`config.mk`:
```
export PLATFORM = ihp-sg13g2
export DESIGN_NAME = uart_rxq_flat
export DESIGN_NICKNAME = d
export VERILOG_FILES = /design/src/rtl/uart_rxq_if.sv /design/src/rtl/uart_rxq.sv /design/src/flat_wrapper.sv
export SDC_FILE = /design/constraint.sdc
export NUM_CORES = 1
export LEC_CHECK = 0
export BUFFER_PORTS_ARGS = -buffer_cell sg13g2_buf_2
export CAP_MARGIN = 40
export CORE_MARGIN = 20
export CORE_UTILIZATION = 50
export CTS_CLUSTER_SIZE = 7
export DETAILED_ROUTE_END_ITERATION = 8
export GPL_ROUTABILITY_DRIVEN = 0
export PLACE_DENSITY = 0.69
export SLEW_MARGIN = 30
export SYNTH_ARGS = -nofsm -noshare
export SYNTH_HDL_FRONTEND = slang
export SYNTH_SLANG_ARGS = --single-unit
```
`constraint.sdc`:
```
create_clock -name clk -period 2.1 [get_ports clk]
set_input_delay 0.42 -clock clk [delete_from_list [all_inputs] [get_ports clk]]
set_output_delay 0.42 -clock clk [all_outputs]
set_load 0.01 [all_outputs]
```
`src/rtl/uart_rxq_if.sv`:
```
// Receive stream handshake between uart_rxq and its consumer.
// The master drives the FIFO head; the slave answers with tready.
interface uart_rxq_if #(
  parameter int unsigned DW = 8
);
  logic          str_tvalid;
  logic [DW-1:0] str_tdata;
  logic [1:0]    str_tuser;
  logic          str_tready;

  modport master (output str_tvalid, output str_tdata, output str_tuser, input str_tready);
  modport slave  (input str_tvalid, input str_tdata, input str_tuser, output str_tready);
endinterface

```
`src/rtl/uart_rxq.sv`:
```
// UART receiver with runtime bit-period divider, break detection and a
// show-ahead character FIFO carrying per-character frame/parity status.
module uart_rxq #(
  parameter int unsigned DW = 8,
  parameter string       PT = "NONE",
  parameter int unsigned SW = 1,
  parameter int unsigned BW = 16,
  parameter int unsigned FD = 4
) (
  input  logic          clk,
  input  logic          rst,
  input  logic [BW-1:0] cfg_div,
  output logic          error_fifo,
  input  logic          err_clr,
  output logic          line_break,
  input  logic          uart_rxd,
  uart_rxq_if.master    str
);
  localparam int unsigned AW        = $clog2(FD);
  localparam logic        PAR_EN    = (PT != "NONE");
  localparam logic        PAR_ODD   = (PT == "ODD");
  localparam logic [3:0]  LAST_DATA = 4'(DW - 1);
  localparam logic [3:0]  LAST_STOP = 4'(SW - 1);
  localparam logic [AW:0] FULL_CNT  = FD[AW:0];

  typedef enum logic [2:0] {S_IDLE, S_START, S_DATA, S_PARITY, S_STOP, S_BREAK} state_e;

  function automatic logic par_exp(input logic [DW-1:0] d);
    return PAR_ODD ? ~(^d) : ^d;
  endfunction

  state_e          state_q, state_d;
  logic            sync1_q, rxs_q, rxs_d1_q;
  logic [BW-1:0]   cnt_q, cnt_d, div_q, div_d;
  logic [3:0]      bit_q, bit_d;
  logic [DW-1:0]   data_q, data_d;
  logic            pe_q, pe_d, fe_q, fe_d, zero_q, zero_d;
  logic            line_break_q, err_q;
  logic [DW+1:0]   mem_q [0:FD-1];
  logic [AW-1:0]   wr_q, rd_q;
  logic [AW:0]     fcnt_q;
  logic            tick_s, fall_s, wr_s, brk_s, valid_s, pop_s, full_s, push_s, ovf_s;
  logic [BW-1:0]   half_s;
  logic [DW+1:0]   wdat_s, head_s;

  // (cfg_div-1)>>1 equals H-1, so the counter reaches 0 exactly H cycles after loading
  assign half_s = (cfg_div - {{(BW-1){1'b0}}, 1'b1}) >> 1;
  assign fall_s = rxs_d1_q & ~rxs_q;
  assign tick_s = (cnt_q == {BW{1'b0}});

  // Frame FSM: next state, bit sampling and frame-end decision
  always_comb begin
    state_d = state_q;
    cnt_d   = cnt_q;
    div_d   = div_q;
    bit_d   = bit_q;
    data_d  = data_q;
    pe_d    = pe_q;
    fe_d    = fe_q;
    zero_d  = zero_q;
    wr_s    = 1'b0;
    brk_s   = 1'b0;
    wdat_s  = {fe_q, pe_q, data_q};
    case (state_q)
      S_IDLE: begin
        if (fall_s) begin
          state_d = S_START;
          div_d   = cfg_div;
          cnt_d   = half_s;
        end else begin
          state_d = S_IDLE;
        end
      end
      S_START: begin
        if (!tick_s) begin
          cnt_d = cnt_q - {{(BW-1){1'b0}}, 1'b1};
        end else if (rxs_q) begin
          state_d = S_IDLE;
        end else begin
          state_d = S_DATA;
          cnt_d   = div_q;
          bit_d   = 4'd0;
          pe_d    = 1'b0;
          fe_d    = 1'b0;
          zero_d  = 1'b1;
        end
      end
      S_DATA: begin
        if (!tick_s) begin
          cnt_d = cnt_q - {{(BW-1){1'b0}}, 1'b1};
        end else begin
          cnt_d  = div_q;
          data_d = {rxs_q, data_q[DW-1:1]};
          zero_d = zero_q & ~rxs_q;
          if (bit_q == LAST_DATA) begin
            bit_d   = 4'd0;
            state_d = PAR_EN ? S_PARITY : S_STOP;
          end else begin
            bit_d = bit_q + 4'd1;
          end
        end
      end
      S_PARITY: begin
        if (!tick_s) begin
          cnt_d = cnt_q - {{(BW-1){1'b0}}, 1'b1};
        end else begin
          cnt_d   = div_q;
          pe_d    = (rxs_q != par_exp(data_q));
          zero_d  = zero_q & ~rxs_q;
          state_d = S_STOP;
        end
      end
      S_STOP: begin
        if (!tick_s) begin
          cnt_d = cnt_q - {{(BW-1){1'b0}}, 1'b1};
        end else if (bit_q == LAST_STOP) begin
          cnt_d = div_q;
          bit_d = 4'd0;
          if (zero_q && !rxs_q) begin
            brk_s   = 1'b1;
            state_d = S_BREAK;
          end else begin
            wr_s    = 1'b1;
            wdat_s  = {fe_q | ~rxs_q, pe_q, data_q};
            state_d = S_IDLE;
          end
        end else begin
          cnt_d  = div_q;
          fe_d   = fe_q | ~rxs_q;
          zero_d = zero_q & ~rxs_q;
          bit_d  = bit_q + 4'd1;
        end
      end
      S_BREAK: begin
        if (rxs_q) begin
          state_d = S_IDLE;
        end else begin
          state_d = S_BREAK;
        end
      end
      default: state_d = S_IDLE;
    endcase
  end

  // Synchronizer and frame FSM state registers
  always_ff @(posedge clk) begin
    if (!rst) begin
      sync1_q  <= 1'b1;
      rxs_q    <= 1'b1;
      rxs_d1_q <= 1'b1;
      state_q  <= S_IDLE;
      cnt_q    <= {BW{1'b0}};
      div_q    <= {BW{1'b0}};
      bit_q    <= 4'd0;
      data_q   <= {DW{1'b0}};
      pe_q     <= 1'b0;
      fe_q     <= 1'b0;
      zero_q   <= 1'b0;
    end else begin
      sync1_q  <= uart_rxd;
      rxs_q    <= sync1_q;
      rxs_d1_q <= rxs_q;
      state_q  <= state_d;
      cnt_q    <= cnt_d;
      div_q    <= div_d;
      bit_q    <= bit_d;
      data_q   <= data_d;
      pe_q     <= pe_d;
      fe_q     <= fe_d;
      zero_q   <= zero_d;
    end
  end

  // FIFO handshake; a full FIFO still accepts a write when the head leaves in the same cycle
  always_comb begin
    valid_s = (fcnt_q != {(AW+1){1'b0}});
    pop_s   = valid_s & str.str_tready;
    full_s  = (fcnt_q == FULL_CNT);
    push_s  = wr_s & (~full_s | pop_s);
    ovf_s   = wr_s & full_s & ~pop_s;
    head_s  = mem_q[rd_q];
  end

  // FIFO storage; contents need no reset because the outputs are masked when empty
  always_ff @(posedge clk) begin
    if (push_s) begin
      mem_q[wr_q] <= wdat_s;
    end
  end

  // FIFO pointers, occupancy, sticky overflow and break pulse
  always_ff @(posedge clk) begin
    if (!rst) begin
      wr_q         <= {AW{1'b0}};
      rd_q         <= {AW{1'b0}};
      fcnt_q       <= {(AW+1){1'b0}};
      err_q        <= 1'b0;
      line_break_q <= 1'b0;
    end else begin
      wr_q <= push_s ? wr_q + AW'(1) : wr_q;
      rd_q <= pop_s ? rd_q + AW'(1) : rd_q;
      case ({push_s, pop_s})
        2'b10:   fcnt_q <= fcnt_q + {{AW{1'b0}}, 1'b1};
        2'b01:   fcnt_q <= fcnt_q - {{AW{1'b0}}, 1'b1};
        default: fcnt_q <= fcnt_q;
      endcase
      if (ovf_s) begin
        err_q <= 1'b1;
      end else if (err_clr) begin
        err_q <= 1'b0;
      end else begin
        err_q <= err_q;
      end
      line_break_q <= brk_s;
    end
  end

  assign str.str_tvalid = valid_s;
  assign str.str_tdata  = valid_s ? head_s[DW-1:0] : {DW{1'b0}};
  assign str.str_tuser  = valid_s ? head_s[DW+1:DW] : 2'b00;
  assign error_fifo     = err_q;
  assign line_break     = line_break_q;
endmodule

```
`src/flat_wrapper.sv`:
```
// flat-port wrapper written by rule: the top's interface ports become plain ports
module uart_rxq_flat 
#(
  parameter int unsigned DW = 8,
  parameter string       PT = "    ",
  parameter int unsigned SW = 1,
  parameter int unsigned BW = 16,
  parameter int unsigned FD = 4
)
  (clk, rst, cfg_div, error_fifo, err_clr, line_break, uart_rxd, str_str_tvalid, str_str_tdata, str_str_tuser, str_str_tready);
  uart_rxq_if #(.DW(DW)) str_i ();
  input  logic clk;
  input  logic rst;
  input  logic [BW-1:0] cfg_div;
  output logic error_fifo;
  input  logic err_clr;
  output logic line_break;
  input  logic uart_rxd;
  output wire logic [$bits(str_i.str_tvalid)-1:0] str_str_tvalid;
  output wire logic [$bits(str_i.str_tdata)-1:0] str_str_tdata;
  output wire logic [$bits(str_i.str_tuser)-1:0] str_str_tuser;
  input wire logic [$bits(str_i.str_tready)-1:0] str_str_tready;
  assign str_str_tvalid = str_i.str_tvalid;
  assign str_str_tdata = str_i.str_tdata;
  assign str_str_tuser = str_i.str_tuser;
  assign str_i.str_tready = str_str_tready;
  uart_rxq #(.DW(DW), .PT(PT), .SW(SW), .BW(BW), .FD(FD)) u_core (.clk(clk), .rst(rst), .cfg_div(cfg_div), .error_fifo(error_fifo), .err_clr(err_clr), .line_break(line_break), .uart_rxd(uart_rxd), .str(str_i));
endmodule
```
`ihp-sg13g2_excerpts/config.mk`:
```
# From ihp-sg13g2/config.mk (excerpt)
# The design's config.mk overrides what is set with ?=.
export DONT_USE_CELLS += \
sg13g2_lgcp_1 \
sg13g2_sighold \
sg13g2_slgcp_1 \
sg13g2_dfrbp_2
export IO_PLACER_V ?= Metal2
export IO_PLACER_H ?= Metal3
export MIN_ROUTING_LAYER    ?= Metal2
export MAX_ROUTING_LAYER    ?= Metal5
```
`ihp-sg13g2_excerpts/tech.lef`:
```
# From ihp-sg13g2/lef/sg13g2_tech.lef (excerpt)
LAYER Metal2
  TYPE ROUTING ;
  DIRECTION VERTICAL ;
  PITCH 0.48 ;
  WIDTH 0.20 ;
END Metal2
LAYER Metal3
  TYPE ROUTING ;
  DIRECTION HORIZONTAL ;
  PITCH 0.42 ;
  WIDTH 0.20 ;
END Metal3
LAYER Metal4
  TYPE ROUTING ;
  DIRECTION VERTICAL ;
  PITCH 0.48 ;
  WIDTH 0.20 ;
END Metal4
LAYER Metal5
  TYPE ROUTING ;
  DIRECTION HORIZONTAL ;
  PITCH 0.42 ;
  WIDTH 0.20 ;
END Metal5
# From ihp-sg13g2/lef/sg13g2_stdcell.lef (excerpt)
SITE CoreSite
  CLASS CORE ;
  SIZE 0.48 BY 3.78 ;
END CoreSite
```
`ihp-sg13g2_excerpts/setRC.tcl`:
```
# From ihp-sg13g2/setRC.tcl (excerpt)
# Resistance in kohm and capacitance in pF, per um of wire. Final timing uses extracted values instead.
set_layer_rc -layer Metal2 -resistance 2.53519E-03 -capacitance 1.69121E-04
set_layer_rc -layer Metal3 -resistance 1.54329E-03 -capacitance 1.82832E-04
set_layer_rc -layer Metal4 -resistance 6.31424E-04 -capacitance 1.66454E-04
set_layer_rc -layer Metal5 -resistance 6.84051E-04 -capacitance 8.57431E-05
set_wire_rc -signal -resistance 2.07259E-03 -capacitance 1.73072E-04
set_wire_rc -clock -resistance 2.48603E-03 -capacitance 1.44812E-04
```
`ihp-sg13g2_excerpts/cells.lib`:
```
/* An excerpt, not the whole library; the values are those that the flow read. Cells: for some kinds
   of gate, the type with the most total area after synthesis (run 1). Some cells of the worst setup
   path after synthesis (run 1) are included. Some of that path's arcs have their delay table, with
   only the index points near the path's slews and loads. Everything else is left out. */
/* ihp-sg13g2/lib/sg13g2_stdcell_typ_1p20V_25C.lib */
library (sg13g2_stdcell_typ_1p20V_25C) {
  delay_model : table_lookup;
  capacitive_load_unit (1,pf);
  leakage_power_unit : "1pW";
  time_unit : "1ns";
  voltage_unit : "1V";
  nom_temperature : 25;
  nom_voltage : 1.2;
  operating_conditions (sg13g2_stdcell_typ_1p20V_25C) {
    process : 1;
    temperature : 25;
    voltage : 1.2;
  }
  lu_table_template (TIMING_DELAY_7x7ds1) {
    variable_1 : input_net_transition;
    variable_2 : total_output_net_capacitance;
  }
  cell (sg13g2_a21oi_1) {
    area : 9.072;
    cell_leakage_power : 114.477;
    pin (Y) {
      direction : "output";
      function : "!((A1*A2)+B1)";
      max_capacitance : 0.3;
    }
    pin (A1) {
      direction : "input";
      capacitance : 0.00301392;
    }
    pin (A2) {
      direction : "input";
      capacitance : 0.00304949;
    }
    pin (B1) {
      direction : "input";
      capacitance : 0.00287829;
    }
  }
  cell (sg13g2_buf_1) {
    area : 7.2576;
    pin (X) {
      direction : "output";
      function : "A";
      max_capacitance : 0.3;
      timing () {
        related_pin : "A";
        timing_sense : positive_unate;
        timing_type : combinational;
        cell_fall (TIMING_DELAY_7x7ds1) {
          index_1 ("0.0186, 0.0966");
          index_2 ("0.001, 0.0234");
          values ( \
            "0.0526983, 0.107891", \
            "0.0854813, 0.142136" \
          );
        }
      }
    }
    pin (A) {
      direction : "input";
      capacitance : 0.00226339;
    }
  }
  cell (sg13g2_dfrbpq_1) {
    area : 48.9888;
    cell_leakage_power : 510.516;
    pin (Q) {
      direction : "output";
      function : "IQ";
      max_capacitance : 0.3;
    }
    pin (CLK) {
      direction : "input";
      capacitance : 0.00276968;
    }
    pin (D) {
      direction : "input";
      capacitance : 0.00141962;
    }
    pin (RESET_B) {
      direction : "input";
      capacitance : 0.00508666;
    }
    ff (IQ,IQN) {
      clear : "RESET_B'";
      clocked_on : "CLK";
      next_state : "D";
    }
  }
  cell (sg13g2_mux2_1) {
    area : 18.144;
    cell_leakage_power : 246.339;
    pin (X) {
      direction : "output";
      function : "(!S*A0)+(S*A1)";
      max_capacitance : 0.3;
    }
    pin (A0) {
      direction : "input";
      capacitance : 0.00278055;
    }
    pin (A1) {
      direction : "input";
      capacitance : 0.00288461;
    }
    pin (S) {
      direction : "input";
      capacitance : 0.00505031;
    }
  }
  cell (sg13g2_nand2_1) {
    area : 7.2576;
    cell_leakage_power : 81.2456;
    pin (Y) {
      direction : "output";
      function : "!(A*B)";
      max_capacitance : 0.3;
    }
    pin (A) {
      direction : "input";
      capacitance : 0.00288593;
    }
    pin (B) {
      direction : "input";
      capacitance : 0.00297812;
    }
  }
  cell (sg13g2_nand3_1) {
    area : 9.072;
    pin (Y) {
      direction : "output";
      function : "!(A*B*C)";
      max_capacitance : 0.3;
      timing () {
        related_pin : "A";
        timing_sense : negative_unate;
        timing_type : combinational;
        cell_fall (TIMING_DELAY_7x7ds1) {
          index_1 ("0.174, 0.3294");
          index_2 ("0.001, 0.0234");
          values ( \
            "0.0856332, 0.252329", \
            "0.108146, 0.311207" \
          );
        }
      }
    }
    pin (A) {
      direction : "input";
      capacitance : 0.00287977;
    }
    pin (B) {
      direction : "input";
      capacitance : 0.00300949;
    }
    pin (C) {
      direction : "input";
      capacitance : 0.00297917;
    }
  }
  cell (sg13g2_nor4_1) {
    area : 10.8864;
    pin (Y) {
      direction : "output";
      function : "!(A+B+C+D)";
      max_capacitance : 0.3;
      timing () {
        related_pin : "D";
        timing_sense : negative_unate;
        timing_type : combinational;
        cell_rise (TIMING_DELAY_7x7ds1) {
          index_1 ("0.0186, 0.0966, 0.174");
          index_2 ("0.001, 0.0234, 0.039");
          values ( \
            "0.0712824, 0.340684, 0.524092", \
            "0.0957404, 0.36616, 0.550425", \
            "0.114737, 0.393262, 0.577371" \
          );
        }
      }
    }
    pin (A) {
      direction : "input";
      capacitance : 0.00298675;
    }
    pin (B) {
      direction : "input";
      capacitance : 0.003003;
    }
    pin (C) {
      direction : "input";
      capacitance : 0.00297233;
    }
    pin (D) {
      direction : "input";
      capacitance : 0.00283259;
    }
  }
  cell (sg13g2_o21ai_1) {
    area : 9.072;
    cell_leakage_power : 126.64;
    pin (Y) {
      direction : "output";
      function : "!((A1+A2)*B1)";
      max_capacitance : 0.3;
    }
    pin (A1) {
      direction : "input";
      capacitance : 0.00337155;
    }
    pin (A2) {
      direction : "input";
      capacitance : 0.0033406;
    }
    pin (B1) {
      direction : "input";
      capacitance : 0.00320963;
    }
  }
  cell (sg13g2_xnor2_1) {
    area : 14.5152;
    pin (Y) {
      direction : "output";
      function : "!(A^B)";
      max_capacitance : 0.3;
      timing () {
        related_pin : "B";
        timing_sense : non_unate;
        timing_type : combinational;
        cell_fall (TIMING_DELAY_7x7ds1) {
          index_1 ("0.0966, 0.174, 0.3294");
          index_2 ("0.001, 0.0234");
          values ( \
            "0.0675306, 0.173567", \
            "0.0833229, 0.204682", \
            "0.103702, 0.256029" \
          );
        }
      }
    }
    pin (A) {
      direction : "input";
      capacitance : 0.00562179;
    }
    pin (B) {
      direction : "input";
      capacitance : 0.00508831;
    }
  }
}
```
== Cells and area after synthesis (run 1), for the excerpt's cell types ==
{| class="wikitable"
|+ Instances and area
! cell !! count !! area (µm²)
|-
| dfrbpq_1 || 104 || 5,094.8
|-
| mux2_1 || 51 || 925.3
|-
| a21oi_1 || 55 || 499.0
|-
| o21ai_1 || 45 || 408.2
|-
| nand2_1 || 54 || 391.9
|-
| buf_1 || 42 || 304.8
|-
| xnor2_1 || 20 || 290.3
|-
| nand3_1 || 16 || 145.2
|-
| nor4_1 || 13 || 141.5
|-
| other types (24) || 223 || 2,596.2
|-
| all cells || 623 || 10,797.3
|}

== Slew, load and delay along the worst setup path after synthesis (run 1) ==
Ideal clock, no wire load.

* Path type: input to register
* Input arrival: 0.4200 ns

{| class="wikitable"
|+ Arcs
! cell !! arc !! edges !! input transition (ns) !! fanout !! load (pF) !! arc delay (ns)
|-
| buf_1 || A -> X || fall -> fall || 0.0000 || 6 || 0.0204 || 0.0923
|-
| nor4_1 || A -> Y || fall -> rise || 0.0707 || 5 || 0.0149 || 0.2992
|-
| nand3_1 || A -> Y || rise -> fall || 0.3066 || 1 || 0.0022 || 0.1157
|-
| buf_1 || A -> X || fall -> fall || 0.0902 || 6 || 0.0181 || 0.1258
|-
| nor4_1 || D -> Y || fall -> rise || 0.0652 || 1 || 0.0051 || 0.1354
|-
| xnor2_1 || B -> Y || rise -> fall || 0.1515 || 1 || 0.0030 || 0.0889
|-
| a221oi_1 || A2 -> Y || fall -> rise || 0.0441 || 1 || 0.0014 || 0.1322
|}

* Arrival: 1.4095 ns
* Required time: 1.9619 ns
* Setup slack: 0.5524 ns

==> key figures, run 1 <==
Run status
  • Status: complete, but fails checks
  • Failing checks: fanout limit

Timing
  • Fmax: 543.0 MHz
  • Final hold viol count: 0
  • Hold Worst Slack: 0.2680 ns
  • Period utilisation layout: 0.8770
  • Final setup margin: 0.2584 ns
  • Relative max-transition margin: 0.8582
  • Fin. max-slew vios: 0
  • Setup Skew: 0.005159 ns
  • Max-fanout violation count: 1
  • RSZ-0062 raised after global routing: no
  • Final setup fails: 0
  • Setup TNS: 0 ns
  • Worst-Margin Slew: 0.3555 ns
  • Shortest period the worst path allows: 1.842 ns

Clock tree
  • Setup Buffers After CTS: 0
  • H-tree depth: 4
  • Max clock buf depth: 2
  • Post-cts sizing count: 0
  • Reg clk slew, reported paths: approximately 0.030 ns
  • Worst-skew pair later-pin latency: 0.30 ns
  • Inserted Clock Buffers: 17
  • Sink Count: between 100 and 150
  • CTS Hold Bufs: 0
  • TritonCTS clock tree: done
  • Clock root buffer: buf_8

Floorplan
  • Chip width: 187.0 µm
  • I/O Pins: 34
  • Initial core utilization: 0.5135
  • Core ar.: 21030 µm²
  • Die area: 34950 µm²
  • Row cnt: 38
  • N_taps: 0
  • Chip height: 187.0 µm

Placement
  • Placement Setup Slack: 0.2740 ns
  • Detailed Place HPWL: 14510 µm
  • PortBufs: 33
  • DP Area: 11680 µm²

Synth
  • Main area contributors after synthesis: dfrbpq_1 47%, mux2_1 8.6%, a21oi_1 4.6%
  • Syn Area/Cell: 17.33 µm²
  • Most numerous cell in the Yosys netlist: dfrbpq_1
  • Post-Syn Instances: 623
  • Yosys Warn Count: 1
  • Area share of the largest cell type after synthesis: 0.4719
  • Top FF cell, synth: dfrbpq_1
  • Synth cell types: 33
  • Post-synthesis register bit count: between 100 and 150
  • Sequential area share after synthesis: 0.4719
  • Commonest cells in the netlist: 104 x dfrbpq_1, 55 x a21oi_1, 54 x nand2_1
  • Leading area contributor after synthesis: dfrbpq_1
  • Synth Cell Area: about 11000 µm²

Routing
  • Drt pass-1 iters: 4
  • Post-detailed-route wirelength per cell: about 24 µm
  • Aggregate routed wire length: 18830 µm
  • Drt initial violations: between 150 and 200
  • Vias per inst: 6.041
  • Antenna Violating Nets Remaining: 0
  • DRC: 0
  • Via count: 4682

Finish
  • Final nets: 790
  • Layout overhead on the synthesized area: 15.49%
  • Finished Core Util: 0.5930
  • Antenna diode instance count: 0
  • Final Cell Area: 12470 µm²
  • Share of cells above drive strength 1: 0.07871
  • Fillers: 1097
  • Multi-input gate area: 5044 µm²
  • Seq. cell area: 5095 µm²

Pwr
  • Lkg Pwr: 601.4 nW
  • NetSw: approximately 1.5 mW
  • Seq pwr share: 0.500
  • Pint: 4.486 mW
  • Combinational Power Share: 0.209
  • Worst vdd rail ir drop: 13230 µV
  • P per Cell Area: 480.9 nW/µm²
  • Switch share: 0.2519
  • Clk pwr share: 0.292

GRT
  • Largest net degree at the start of global routing: 17
  • Vias in the first global route: 4845
  • GRT Total Usage: 0.07530
  • First-pass GRT wire length: 30430 µm
  • Initial antenna violation count: 0
  • GRT overflow: 0

Critical path
  • CP Max Fanout: 7
  • Most frequent CP cell: nor4_2
  • Cell Chain, Critical Path: nor4_2 -> nand4_1 -> nor4_2 -> and3_1 -> buf_2 -> mux2_1
  • Crit path launch type: flop
  • Arrival time at the worst endpoint: ~2.0 ns
  • Buf/Inv on CP: 1
  • R2r worst-path depth: 6
  • WP depth: 6
  • Crit path max-delay family: simple AND/OR/NAND/NOR gates
  • Worst stage delay on the critical path: around 0.37 ns
  • Crit-path slowest cell: nor4_2
  • CP required: about 2.3 ns
  • Crit path kind: reg -> reg
  • Worst setup EP type: flop

Min path
  • HP Class: reg -> reg
  • Worst hold stages: 1

Run
  • Max-cap check violation count: 0
==> worst reg2reg max path, delay by kind of cell (launching register included) <==
| family | cells | stage delay (ns) |
|---|---|---|
| AND/OR/NAND/NOR | 4 | 1.16 |
| buffers and inverters | 1 | 0.17 |
| flip-flops | 1 | 0.23 |
| multiplexers | 1 | 0.18 |
==> placed cells by master (no fill, tap or decap), types with 4 or more instances in the layout <==
cell | Yosys | final
a21o_1 | 7 | 7
a21oi_1 | 55 | 55
a221oi_1 | 13 | 13
a22oi_1 | 5 | 5
and2_1 | 16 | 16
buf_1 | 42 | 47
buf_16 | 0 | 16
buf_2 | 9 | 37
dfrbpq_1 | 104 | 104
inv_1 | 17 | 25
mux2_1 | 51 | 51
mux4_1 | 10 | 10
nand2_1 | 54 | 54
nand2b_1 | 10 | 10
nand3_1 | 16 | 16
nand3b_1 | 6 | 6
nand4_1 | 12 | 12
nor2_1 | 38 | 38
nor2b_1 | 17 | 17
nor3_1 | 17 | 17
nor4_1 | 13 | 13
nor4_2 | 4 | 4
o21ai_1 | 45 | 45
or2_1 | 4 | 4
or3_1 | 8 | 8
or4_1 | 5 | 5
tiehi | 1 | 104
xnor2_1 | 20 | 20
xor2_1 | 8 | 8
==> flip-flops by register name, summed over array words and instances (netlist names), named ones only <==
signal             cells
u_core.rxs_d1_q        1
u_core.div_q          16
u_core.line_break      1
u_core.zero_q          1
u_core.fcnt_q          3
u_core.rd_q            2
u_core.wr_q            2
u_core.sync1_q         1
u_core.fe_q            1
u_core.rxs_q           1
u_core.cnt_q          16
u_core.bit_q           4
u_core.mem_q          40
u_core.pe_q            1
u_core.error_fifo      1
u_core.state_q         3
u_core.data_q          8
==> cell type report <==
type / count / area share
timing repair buffer: 85 / 0.05543
clock buffer: 17 / 0.06009
inverter: 17 / 0.007420
sequential: 104 / 0.4086
multi-input combinational: 440 / 0.4045
clock inverter: 8 / 0.003492
tie: 104 / 0.06053
==> power groups by stage <==
stage | combinational (mW) | clock, mW | sequential, mW
2_1_floorplan | 1.02 | 0 | 2.96
5_1_grt | 1.38 | 1.84 | 3.01
3_5_place_dp | 1.22 | 0 | 3.02
4_1_cts | 1.23 | 1.78 | 2.99
6_report | 1.25 | 1.75 | 3.00
3_3_place_gp | 1.20 | 0 | 3.01
==> per-stage QoR <==
stage | instances | total power, mW
finish | 775 | 5.997
global route | 775 | 6.232
CTS | 775 | 5.999
detailed placement | 750 | 4.238
global placement | 750 | 4.208
floorplan | 726 | 3.980
==> cell families (layout without fill, tap and decap cells) <==
kind of cell	after synthesis	in the layout	share of synthesized area
AOI/OAI and AO/OA	125	125	0.1148
xor gates and xnor gates	28	28	0.03764
buffers and inverters	78	127	0.06033
DFF	104	104	0.4719
muxes	61	61	0.1210
other	1	104	0.0006722
and+or+nand+nor	226	226	0.1938
==> final timing paths <==
| path | start | endpoint | slack (ns) |
|---|---|---|---|
| setup reg to reg | u_core.cnt_q[8] | u_core.mem_q[3][2] | 0.26 |
| hold / removal | u_core.sync1_q | u_core.rxs_q | 0.27 |
| setup / recovery | u_core.cnt_q[8] | u_core.mem_q[3][2] | 0.26 |
| hold reg to reg | u_core.sync1_q | u_core.rxs_q | 0.27 |
==> metal layers <==
layer   vias to the layer above  track usage  routed length (µm)
Metal1                     2481            -                   -
Metal2                     2140       0.1958               10370
Metal3                       61       0.1136                8095
Metal4                        0     0.001040                 358
Metal5                        -            0                   0
Power figures use the tool's default switching activity.
==> inputs of run 2 (changes only) <==
Settings changed: MAX_ROUTING_LAYER set to Metal4.
==> run 2 against run 1 <==
The run still ends with fanout limit unresolved. Cell count did not move. Sequential share of layout area did not move. Clock power barely moved. Critical path type unchanged. Largest cell class unchanged.
==> key figures, run 2 (synthesized netlist as in run 1, its figures left out) <==
Timing
  • Relative max-transition margin: 0.8605 (was 0.8582)
  • Fin. max-slew vios: 0 (unchanged)
  • Period utilisation layout: 0.8844 (was 0.8770)
  • Final setup margin: 0.2428 ns (was 0.2584 ns)
  • Setup Skew: 0.005261 ns (was 0.005159 ns)
  • RSZ-0062 raised after global routing: no (unchanged)
  • Worst-Margin Slew: 0.3498 ns (was 0.3555 ns)
  • Setup TNS: 0 ns (unchanged)
  • Max-fanout violation count: 1 (unchanged)
  • Final hold viol count: 0 (unchanged)
  • Shortest period the worst path allows: 1.857 ns (was 1.842 ns)
  • Fmax: 538.4 MHz (was 543.0 MHz)
  • Final setup fails: 0 (unchanged)

Critical path
  • R2r startpoint: u_core.cnt_q[8] (unchanged)
  • CP Max Fanout: 7 (unchanged)
  • CP required: 2.28 ns (about the same)
  • Crit path max-delay family: simple AND/OR/NAND/NOR gates (unchanged)
  • Worst r2r dst: u_core.mem_q[3][2] (unchanged)
  • Worst setup EP type: flop (unchanged)
  • Cell Chain, Critical Path: nor4_2 -> nand4_1 -> nor4_2 -> and3_1 -> buf_2 -> mux2_1 (unchanged)
  • Buf/Inv on CP: 1 (unchanged)
  • Worst setup endpoint: u_core.mem_q[3][2] (unchanged)
  • Worst stage delay on the critical path: 0.37 ns (about the same)
  • WP depth: 6 (unchanged)
  • Crit path kind: reg -> reg (unchanged)
  • Arrival time at the worst endpoint: 2.04 ns (was 2.02 ns)
  • R2r worst-path depth: 6 (unchanged)
  • Most frequent CP cell: nor4_2 (unchanged)
  • Crit path launch type: flop (unchanged)
  • Worst Setup SP: u_core.cnt_q[8] (unchanged)
  • Worst R2R Setup Slack: 0.24 ns (was 0.26 ns)
  • Crit-path slowest cell: nor4_2 (unchanged)

Floorplan
  • Chip width: 187.0 µm (unchanged)
  • I/O Pins: 34 (unchanged)
  • Core ar.: 21030 µm² (unchanged)
  • Die area: 34950 µm² (unchanged)
  • Initial core utilization: 0.5135 (unchanged)
  • Row cnt: 38 (unchanged)
  • Chip height: 187.0 µm (unchanged)
  • N_taps: 0 (unchanged)

Finish
  • Seq. cell area: 5095 µm² (unchanged)
  • Most frequent cells in the layout: 104 x dfrbpq_1, 104 x tiehi, 55 x a21oi_1 (unchanged)
  • Reg with most FFs: u_core.mem_q (unchanged)
  • Antenna diode instance count: 0 (unchanged)
  • Max reg flops: 40 (unchanged)
  • Layout overhead on the synthesized area: 15.49% (unchanged)
  • Share of cells above drive strength 1: 0.07871 (unchanged)
  • Final nets: 790 (unchanged)
  • Multi-input gate area: 5044 µm² (unchanged)
  • Fillers: 1097 (unchanged)
  • Largest registers: u_core.mem_q (40), u_core.cnt_q (16), u_core.div_q (16) (unchanged)

Pwr
  • Lkg Pwr: 601.4 nW (unchanged)
  • Worst vdd rail ir drop: 13190 µV (was 13230 µV)
  • P per Cell Area: 480.0 nW/µm² (was 480.9 nW/µm²)

Clock tree
  • Sink Count: 104 (unchanged)
  • CTS Hold Bufs: 0 (unchanged)
  • Setup Buffers After CTS: 0 (unchanged)
  • Inserted Clock Buffers: 17 (unchanged)
  • Clock root buffer: buf_8 (unchanged)
  • TritonCTS clock tree: done (unchanged)
  • Worst-skew pair later-pin latency: 0.30 ns (about the same)
  • H-tree depth: 4 (unchanged)
  • Reg clk slew, reported paths: 0.03 ns (about the same)
  • Max clock buf depth: 2 (unchanged)
  • Post-cts sizing count: 0 (unchanged)

Routing
  • Post-detailed-route wirelength per cell: 24.22 µm (was 24.29 µm)
  • Wl on Metal2: 10310 µm (was 10370 µm)
  • Via count: 4706 (was 4682)
  • Routed wl Metal4: 450 µm (was 358 µm)
  • Antenna Violating Nets Remaining: 0 (unchanged)
  • Aggregate routed wire length: 18770 µm (was 18830 µm)
  • DRC: 0 (unchanged)
  • Drt initial violations: 193 (was 197)
  • Metal3 WL post-DR: 8017 µm (was 8095 µm)
  • Vias per inst: 6.072 (was 6.041)
  • Drt pass-1 iters: 4 (unchanged)

Placement
  • PortBufs: 33 (unchanged)
  • Detailed Place HPWL: 14510 µm (unchanged)
  • Placement Setup Slack: 0.2740 ns (unchanged)

Run status
  • Status: complete, but fails checks (unchanged)
  • Failing checks: fanout limit (unchanged)

GRT
  • Initial antenna violation count: 0 (unchanged)
  • GRT Total Usage: 0.1042 (was 0.07530)
  • Largest net degree at the start of global routing: 17 (unchanged)
  • GRT overflow: 0 (unchanged)
  • First-pass GRT wire length: 30480 µm (was 30430 µm)
  • Vias in the first global route: 4881 (was 4845)

Min path
  • Worst hold stages: 1 (unchanged)
  • HP Class: reg -> reg (unchanged)

Run
  • Max-cap check violation count: 0 (unchanged)
-- run 2: cell counts in the layout (fill, tap and decap cells not counted) --
No cell type changed its count.
-- run 2: per-layer routing --
layer   vias to the layer above  share of wire  global-route usage
Metal3                       93           0.43              0.1139
Metal2                     2137           0.55              0.1949
Metal1                     2476              -                   -
Metal4                        0          0.024            0.001040
Metal5                        -              0                   -
-- run 2: worst min-delay path by stage --
stage          slack (ns)            to           start
2_1_floorplan        0.25  u_core.rxs_q  u_core.sync1_q
3_3_place_gp         0.26  u_core.rxs_q  u_core.sync1_q
3_5_place_dp         0.26  u_core.rxs_q  u_core.sync1_q
4_1_cts              0.27  u_core.rxs_q  u_core.sync1_q
5_1_grt              0.27  u_core.rxs_q  u_core.sync1_q
6_report             0.27  u_core.rxs_q  u_core.sync1_q
-- run 2: final cells by class --
| type | count | share of cell area |
|---|---|---|
| inverters | 17 | 0.007420 |
| repair buffers | 85 | 0.05543 |
| clock buffers | 17 | 0.06009 |
| multi-input cells | 440 | 0.4045 |
| flip-flops and latches | 104 | 0.4086 |
| clock inverters | 8 | 0.003492 |
| tie cells | 104 | 0.06053 |
-- run 2: stage by stage --
| stage | instance area (µm²) | instances | util | hold slack, ns | power (mW) |
|---|---|---|---|---|---|
| after floorplan | 11550 | 726 | - | 0.2526 | 3.980 |
| after global routing | 12470 | 775 | 0.5930 | 0.2746 | 6.232 |
| after global placement | 11680 | 750 | 0.5553 | 0.2554 | 4.208 |
| final | 12470 | 775 | 0.5930 | 0.2676 | 5.986 |
| after detailed placement | 11680 | 750 | 0.5553 | 0.2621 | 4.238 |
| after CTS | 12470 | 775 | 0.5930 | 0.2710 | 5.999 |
-- run 2: power by group --
part / internal, mW / switching [mW]
sequential: 2.88 / 0.110
clock: 1.15 / 0.591
combinational: 0.450 / 0.798
